**config.mk**
```make
export PLATFORM = ihp-sg13g2
export DESIGN_NAME = cache_mem_arbiter
export DESIGN_NICKNAME = d
export VERILOG_FILES = /design/src/rtl/cache_mem_arbiter.sv
export SDC_FILE = /design/constraint.sdc
export NUM_CORES = 1
export LEC_CHECK = 0
export BUFFER_PORTS_ARGS = -buffer_cell sg13g2_buf_2
export CAP_MARGIN = 20
export CORE_MARGIN = 20
export CORE_UTILIZATION = 31
export DETAILED_ROUTE_END_ITERATION = 7
export PLACE_DENSITY = 0.88
export SKIP_LAST_GASP = 1
export SLEW_MARGIN = 30
export SYNTH_ARGS = -nofsm -noshare
export SYNTH_HDL_FRONTEND = slang
export SYNTH_SLANG_ARGS = --single-unit
```
**constraint.sdc**
```tcl
create_clock -name CLK -period 2.7 [get_ports CLK]
set_clock_uncertainty 0.1 [all_clocks]
set_input_delay 0.27 -clock CLK [delete_from_list [all_inputs] [get_ports CLK]]
set_output_delay 0.27 -clock CLK [all_outputs]
set_load 0.02 [all_outputs]
```
**src/rtl/cache_mem_arbiter.sv**
```systemverilog
// Arbitrates icache and dcache traffic onto the single-ported RAM. Keeps the
// two-word dcache block transfers atomic and alternates grants under contention.
//
// state  | meaning
// IDLE   | no grant; dead cycle between transfers, grant selection happens here
// DREAD  | dcache read granted, ramREN driven until ACCESS or request drops
// DWRITE | dcache write granted, ramWEN driven until ACCESS or request drops
// IREAD  | icache read granted, ramREN driven until ACCESS or request drops
module cache_mem_arbiter #(
   parameter int WORD_W = 32
) (
   input  logic              CLK,
   input  logic              nRST,
   input  logic              iREN,
   input  logic [WORD_W-1:0] iaddr,
   output logic              iwait,
   output logic [WORD_W-1:0] iload,
   input  logic              dREN,
   input  logic              dWEN,
   input  logic [WORD_W-1:0] daddr,
   input  logic [WORD_W-1:0] dstore,
   output logic              dwait,
   output logic [WORD_W-1:0] dload,
   output logic              ramREN,
   output logic              ramWEN,
   output logic [WORD_W-1:0] ramaddr,
   output logic [WORD_W-1:0] ramstore,
   input  logic [WORD_W-1:0] ramload,
   input  logic [1:0]        ramstate
);

   localparam logic [1:0] RAM_ACCESS = 2'd2;

   typedef enum logic [1:0] {
      ST_IDLE   = 2'd0,
      ST_DREAD  = 2'd1,
      ST_DWRITE = 2'd2,
      ST_IREAD  = 2'd3
   } state_e;

   state_e state_q, state_d;
   logic   last_d_q, last_d_d;
   logic   dlock_q, dlock_d;

   logic   d_req;
   logic   d_held;
   logic   ram_done;
   state_e d_state;

   assign d_req    = dREN | dWEN;
   assign d_state  = dWEN ? ST_DWRITE : ST_DREAD;
   assign d_held   = (state_q == ST_DWRITE) ? dWEN : dREN;
   assign ram_done = (ramstate == RAM_ACCESS);

   assign iload = ramload;
   assign dload = ramload;

   always_ff @(posedge CLK or negedge nRST) begin
      if (!nRST) begin
         state_q  <= ST_IDLE;
         last_d_q <= 1'b0;
         dlock_q  <= 1'b0;
      end else begin
         state_q  <= state_d;
         last_d_q <= last_d_d;
         dlock_q  <= dlock_d;
      end
   end

   always_comb begin
      state_d  = state_q;
      last_d_d = last_d_q;
      dlock_d  = dlock_q;
      ramREN   = 1'b0;
      ramWEN   = 1'b0;
      ramaddr  = '0;
      ramstore = '0;
      iwait    = 1'b1;
      dwait    = 1'b1;

      case (state_q)
         ST_IDLE: begin
            // An abandoned half block must not lock out the icache.
            if (!d_req) dlock_d = 1'b0;

            if (dlock_q && d_req)    state_d = d_state;
            else if (d_req && iREN)  state_d = last_d_q ? ST_IREAD : d_state;
            else if (d_req)          state_d = d_state;
            else if (iREN)           state_d = ST_IREAD;
         end

         ST_DREAD, ST_DWRITE: begin
            if (!d_held) begin
               state_d = ST_IDLE;
            end else begin
               ramREN  = (state_q == ST_DREAD);
               ramWEN  = (state_q == ST_DWRITE);
               ramaddr = daddr;
               if (state_q == ST_DWRITE) ramstore = dstore;
               if (ram_done) begin
                  dwait    = 1'b0;
                  state_d  = ST_IDLE;
                  last_d_d = 1'b1;
                  dlock_d  = ~daddr[2];
               end
            end
         end

         ST_IREAD: begin
            if (!iREN) begin
               state_d = ST_IDLE;
            end else begin
               ramREN  = 1'b1;
               ramaddr = iaddr;
               if (ram_done) begin
                  iwait    = 1'b0;
                  state_d  = ST_IDLE;
                  last_d_d = 1'b0;
                  dlock_d  = 1'b0;
               end
            end
         end

         default: state_d = ST_IDLE;
      endcase
   end

endmodule
```
==> results of run 1 <==
## registers in the layout (all words and copies together) (netlist names)
signal and count:
last_d_q 1, dlock_q 1, state_q 2
## cell usage in the layout (no fill, tap or decap), types with 2 or more instances in the layout
cell type,instances
buf_2,170
and2_1,35
a22oi_1,34
inv_1,34
buf_1,13
nand2_1,5
o21ai_1,4
dfrbpq_1,4
buf_4,3
nor2b_1,2
nor2_1,2
nand3_1,2
a21oi_1,2
## kinds of logic after synthesis
| logic type | Yosys count |
|---|---|
| buf+inv | 111 |
| flops | 4 |
| compound gates | 41 |
| mux | 2 |
| simple gates | 52 |
## through the flow
stage | std cells | power, mW | instance area (µm²)
4_1_cts | 319 | 0.817 | 3010
5_1_grt | 319 | 0.870 | 3010
2_1_floorplan | 210 | 0.674 | 2130
6_report | 319 | 0.812 | 3010
3_3_place_gp | 316 | 0.745 | 2970
3_5_place_dp | 316 | 0.759 | 2970
## power groups by stage
stage,Combinational [mW],Sequential [mW],Clock [mW]
floorplan,0.544,0.130,0
global placement,0.606,0.139,0
detailed placement,0.618,0.140,0
CTS,0.620,0.140,0.0567
global route,0.669,0.142,0.0592
finish,0.616,0.140,0.0558
## critical path, delay by kind of cell
kind	cells	cell delay (ns)
simple gates	3	0.41
buf+inv	5	0.66
## cell type report
class / count / area share (%)
timing repair buffer: 183 / 54.3
clock buffer: 3 / 1.45
multi-input combinational: 95 / 31.6
sequential: 4 / 6.51
inverter: 34 / 6.14
## worst max path at each step
stage | start | endpoint | slack (ns)
6_report | dWEN | ramstore[23] | 1.00
4_1_cts | state_q[0]$_DFFE_PN0P_ | ramaddr[0] | 0.98
2_1_floorplan | dWEN | ramaddr[0] | 1.52
5_1_grt | state_q[0]$_DFFE_PN0P_ | ramaddr[4] | 0.87
3_5_place_dp | dWEN | ramstore[22] | 0.99
3_3_place_gp | dWEN | ramaddr[2] | 1.04
## per-layer routing
metal	track usage, %	vias up	part of all wire (%)
Metal1	-	827	-
Metal2	17.3	708	49
Metal3	13.4	33	49
Metal4	0.0618	0	2.1
Metal5	0	-	0
==> flow_metrics.env, run 1 <==
export IMPL_antenna_found_initial=0
export IMPL_synth_comb_area_leader="buffers and inverters"
export IMPL_synthCells=210
export IMPL_synth_most_common_cell="buf_1"
export IMPL_fin_ws_ns=1.00
export IMPL_drt_metal2_wl_mm=4.33
export IMPL_synth_compound_area_share_pct=20.5
export IMPL_yosysSeqAreaShare_pct=9.20
export IMPL_grt_overflow_total=0
export IMPL_die_w_um=123
export IMPL_min_period_over_period_pct=62.8
export IMPL_yosys_area_share_simple_pct=22.3
export IMPL_ys_top_cells_by_count="64 x buf_1, 35 x and2_1, 34 x a22oi_1, 34 x inv_1, 6 x buf_8"
export IMPL_vias=1568
export IMPL_outcome="completed"
export IMPL_drv_fanout=0
export IMPL_worst_slew_pin_slew_ns=0.197
export IMPL_drt_iter0_drc=101
export IMPL_worstReg2RegEnd="last_d_q$_DFFE_PN0P_"
export IMPL_cts_sinks=4
export IMPL_hpwlAfterDp_mm=8.15
export IMPL_comb_power_share_pct=75.9
export IMPL_wirelength_mm=8.89
export IMPL_sw_frac_of_total_pct=48.6
export IMPL_num_rows=21
export IMPL_power_density_nw_per_um2=270
export IMPL_ant_nets=0
export IMPL_cts_root_buf="buf_4"
export IMPL_viasPerCell=4.92
export IMPL_wire_per_inst_um=27.9
export IMPL_cp_data_arrival_time_ns=1.33
export IMPL_die_area_um2=15100
export IMPL_portBuffers=170
export IMPL_path_clk_slew_ns=0.03
export IMPL_antenna_cells=0
export IMPL_wl_metal3_mm=4.36
export IMPL_start_util_pct=32.5
export IMPL_cts_repair_resized=0
export IMPL_finalSetupViolations=0
export IMPL_path_cells="buf_2, nor2b_2, and2_1, buf_1, buf_1, buf_1, and2_1, buf_2"
export IMPL_ys_warn_count=1
export IMPL_rsz0062_at_grt="false"
export IMPL_gr_usage_all_layers_pct=7.58
export IMPL_metal4WireLength_um=189
export IMPL_r2r_slack_ns=1.52
export IMPL_seq_area_um2=196
export IMPL_p_clk_share_pct=6.9
export IMPL_cts_inserted_buffers=3
export IMPL_synth_ff_type="dfrbpq_1"
export IMPL_htreeDepth=1
export IMPL_reg2regPathDepth=5
export IMPL_worst_hold_slack_ns=0.209
export IMPL_synth_mux_area_share_pct=1.79
export IMPL_holdBufCountCts=0
export IMPL_die_h_um=123
export IMPL_core_area_um2=6550
export IMPL_syn_nets=345
export IMPL_clk_latency_ns=0.15
export IMPL_internal_power_mw=0.417
export IMPL_postCtsSetupBuffers=0
export IMPL_ys_types=23
export IMPL_switchingPower_mw=0.395
export IMPL_grt_max_degree=9
export IMPL_p_leak_nw=244
export IMPL_synth_top_area_share_pct=21.8
export IMPL_synth_cell_area_um2=2130
export IMPL_slew_headroom_pct=92.1
export IMPL_post_route_min_period_ns=1.70
export IMPL_r2r_start="state_q[1]$_DFFE_PN0P_"
export IMPL_drive_gt1_share_pct=55.2
export IMPL_worstSetupStartpointType="primary input"
export IMPL_dr_pass1_iters=4
export IMPL_multiInputGateArea_um2=951
export IMPL_fin_util_pct=46.0
export IMPL_grt_pass1_vias=1569
export IMPL_maxSlewViolCount=0
export IMPL_end_kind="primary output"
export IMPL_cp_common_cell="buf_1"
export IMPL_netlist_top_cell_by_area="buf_1"
export IMPL_fin_setup_tns_ns=0
export IMPL_syn_to_final_growth_pct=41.3
export IMPL_pre_cts_ws_ns=0.993
export IMPL_max_vdd_ir_drop_v=0.00433
export IMPL_place_congestion=0.628
export IMPL_nFillCells=417
export IMPL_crit_fanout=8
export IMPL_cpPeakStageDelay_ns=0.17
export IMPL_worstSetupPathType="primary input to primary output"
export IMPL_grt_pass1_wl_mm=12.4
export IMPL_timing_fmax_mhz=590
export IMPL_clk_path_buf_depth=2
export IMPL_drc=0
export IMPL_sequentialPowerShare_pct=17.2
export IMPL_hold_viol_final=0
export IMPL_postSynthAreaPerCell_um2=10.2
export IMPL_synthXorXnorAreaFrac_pct=0
export IMPL_finalNetCount=456
export IMPL_yosys_top_cells_area="buf_1 22%, a22oi_1 17%, and2_1 15%, dfrbpq_1 9.2%, inv_1 8.7%"
export IMPL_cts_tree="built"
export IMPL_ios=267
export IMPL_hp_class="primary input to asynchronous set/reset pin"
export IMPL_synth_seq_cells=4
export IMPL_nWellTaps=0
export IMPL_cp_slowest_cell="buf_1"
export IMPL_maxCapViolations=0
export IMPL_cp_required_ns=2.33
No activity file was read; power rests on OpenSTA's default activity.
==> run 2, diff against run 1 <==
ABC_AREA = 1   (was not set)
CORE_UTILIZATION = 26   (was 31)
PLACE_DENSITY = 0.78   (was 0.88)
clock period = 1.49 ns   (was 2.7 ns; I/O delays follow)
==> flow_metrics.env, run 2 <==
export IMPL_grt_max_degree=9
export IMPL_power_density_nw_per_um2=456
export IMPL_r2r_start="state_q[0]$_DFFE_PN0P_"
export IMPL_comb_power_share_pct=77.3
export IMPL_ys_warn_count=1
export IMPL_wire_per_inst_um=25.7
export IMPL_worstSetupPathType="flip-flop to primary output"
export IMPL_mostFrequentLayoutCell="buf_2"
export IMPL_drc=0
export IMPL_start_util_pct=27.3
export IMPL_htreeDepth=1
export IMPL_crit_fanout=8
export IMPL_maxCapViolations=0
export IMPL_total_power_mw=1.49
export IMPL_outcome="completed"
export IMPL_cts_tree="built"
export IMPL_cp_required_ns=1.24
export IMPL_ys_top_cells_by_count="70 x buf_1, 44 x nand2_1, 39 x inv_1"
export IMPL_hold_viol_final=0
export IMPL_sw_frac_of_total_pct=50.3
export IMPL_p_clk_share_pct=6.9
export IMPL_top_regs="state_q: 2 flops, dlock_q: 1 flops, last_d_q: 1 flops"
export IMPL_die_w_um=131
export IMPL_viasPerCell=4.76
export IMPL_critPathCapture="ramaddr[4]"
export IMPL_gr_usage_all_layers_pct=7.06
export IMPL_clk_latency_ns=0.15
export IMPL_wirelength_mm=9.36
export IMPL_synth_top_area_share_pct=23.7
export IMPL_syn_to_final_growth_pct=52.3
export IMPL_cts_root_buf="buf_4"
export IMPL_place_congestion=0.603
export IMPL_cpPeakStageDelay_ns=0.22
export IMPL_cts_sinks=4
export IMPL_yosys_top_cells_area="buf_1 24%, nand2_1 15%, o21ai_1 15%, nor2b_1 14%, inv_1 9.9%"
export IMPL_grt_pass1_wl_mm=13.1
export IMPL_maxSlewViolCount=0
export IMPL_core_area_um2=7850
export IMPL_ios=267
export IMPL_reg2regPathDepth=11
export IMPL_finalSetupViolations=0
export IMPL_cts_inserted_buffers=3
export IMPL_grt_pass1_vias=1707
export IMPL_end_kind="primary output"
export IMPL_clk_path_buf_depth=2
export IMPL_cp_slowest_cell="dfrbpq_1"
export IMPL_netlist_top_cell_by_area="buf_1"
export IMPL_rsz0062_at_grt="false"
export IMPL_num_rows=23
export IMPL_antenna_cells=0
export IMPL_slew_headroom_pct=92.2
export IMPL_nWellTaps=0
export IMPL_hp_class="primary input to asynchronous set/reset pin"
export IMPL_design_area_um2=3270
export IMPL_syn_nets=383
export IMPL_vias=1732
export IMPL_holdBufCountCts=0
export IMPL_postSynthAreaPerCell_um2=8.65
export IMPL_path_cells="inv_4, nand3_1, buf_4, inv_8, nor2_2, buf_1, o21ai_1, buf_2"
export IMPL_r2r_slack_ns=0.29
export IMPL_synth_cell_area_um2=2140
export IMPL_max_vdd_ir_drop_v=0.00298
export IMPL_synthCells=248
export IMPL_worstReg2RegEnd="dlock_q$_DFFE_PN0P_"
export IMPL_hpwlAfterDp_mm=8.52
export IMPL_drt_metal2_wl_mm=5.87
export IMPL_drv_fanout=0
export IMPL_ys_types=19
export IMPL_post_route_min_period_ns=1.38
export IMPL_ant_nets=0
export IMPL_wl_metal3_mm=3.32
export IMPL_placed_area_um2=3200
export IMPL_startpoint="state_q[0]$_DFFE_PN0P_"
export IMPL_pre_cts_ws_ns=0.210
export IMPL_fin_ws_ns=0.105
export IMPL_timing_fmax_mhz=722
export IMPL_finalNetCount=501
export IMPL_fin_setup_tns_ns=0
export IMPL_synth_seq_cells=4
export IMPL_drive_gt1_share_pct=50.3
export IMPL_die_area_um2=17100
export IMPL_switchingPower_mw=0.748
export IMPL_metal4WireLength_um=169
export IMPL_portBuffers=170
export IMPL_antenna_found_initial=0
export IMPL_sequentialPowerShare_pct=15.9
export IMPL_die_h_um=131
export IMPL_worst_slew_pin_slew_ns=0.195
export IMPL_largest_register="state_q"
export IMPL_largest_reg_flops=2
export IMPL_p_leak_nw=305
export IMPL_synth_most_common_cell="buf_1"
export IMPL_cp_data_arrival_time_ns=1.14
export IMPL_internal_power_mw=0.740
export IMPL_layout_common_cells="174 x buf_2, 44 x nand2_1, 39 x inv_1, 35 x o21ai_1, 33 x nor2b_1"
export IMPL_yosysSeqAreaShare_pct=9.14
export IMPL_grt_overflow_total=0
export IMPL_fin_util_pct=41.6
export IMPL_drt_iter0_drc=101
export IMPL_synth_ff_type="dfrbpq_1"
export IMPL_min_period_over_period_pct=92.9
export IMPL_worstSetupStartpointType="flip-flop"
export IMPL_dr_pass1_iters=4
export IMPL_path_clk_slew_ns=0.03
[run 2: cell count changes after synthesis, moves of 3 or more]
cell / delta
buf_16: -3
o21ai_1: +31
buf_1: +6
nand2_1: +39
buf_4: -4
inv_1: +5
nor2_2: +3
a22oi_1: -34
and2_1: -35
nor2b_1: +31
[run 2: area by class of cell]
type,instances,area (µm²)
Clock buffer,3,43.5
Inverter,41,241
Multi-Input combinational cell,129,1100
Fill cell,541,4580
Timing Repair Buffer,187,1680
Sequential cell,4,196
[run 2: cells by family (layout without fill, tap and decap cells)]
group | Yosys count | count (layout) | synth area share (%)
compound gates | 40 | 40 | 17.1
xor+xnor | 1 | 1 | 0.677
buf+inv | 115 | 231 | 39.3
flops | 4 | 4 | 9.14
simple gates | 88 | 88 | 33.8
[run 2: worst min path at each step]
stage | startpoint | to | slack [ns] | cells past startpoint
2_1_floorplan | nRST | dlock_q$_DFFE_PN0P_ | 0.15 | 0
3_3_place_gp | dlock_q$_DFFE_PN0P_ | dlock_q$_DFFE_PN0P_ | 0.18 | 2
3_5_place_dp | dlock_q$_DFFE_PN0P_ | dlock_q$_DFFE_PN0P_ | 0.20 | 2
4_1_cts | nRST | last_d_q$_DFFE_PN0P_ | 0.1 | 1
5_1_grt | nRST | last_d_q$_DFFE_PN0P_ | 0.1 | 1
6_report | nRST | last_d_q$_DFFE_PN0P_ | 0.1 | 1
[run 2: critical path, delay by kind of cell (launching register included)]
kind | cells | cell delay (ns)
AOI/OAI and AO/OA | 1 | 0.08
buffers and inverters | 5 | 0.49
DFF | 1 | 0.22
and+or+nand+nor | 2 | 0.21
[run 2: through the flow]
step | hold WS [ns] | instances
after floorplan | 0.146 | 248
after global placement | 0.184 | 360
after detailed placement | 0.197 | 360
after CTS | 0.0968 | 363
after global routing | 0.0986 | 364
final | 0.0959 | 364
[run 2: power groups by stage]
stage	clock, mW	sequential (mW)	combinational, mW
after floorplan	0	0.231	0.798
after detailed placement	0	0.236	1.14
after global placement	0	0.233	1.13
after CTS	0.103	0.236	1.15
final	0.102	0.236	1.15
after global routing	0.109	0.240	1.25
[run 2: what timing repair did]
action	CTS	global route
setup buffers	0	1
hold endpoints to repair	0	0
gates resized for setup	0	3
endpoints found under the setup margin	0	40
[run 2: metal layers]
layer,up-vias,share of wire [%],track usage [%]
Metal1,916,-,-
Metal2,781,63,20.4
Metal3,35,35,9.29
Metal4,0,1.8,0.0274
Metal5,-,0,0
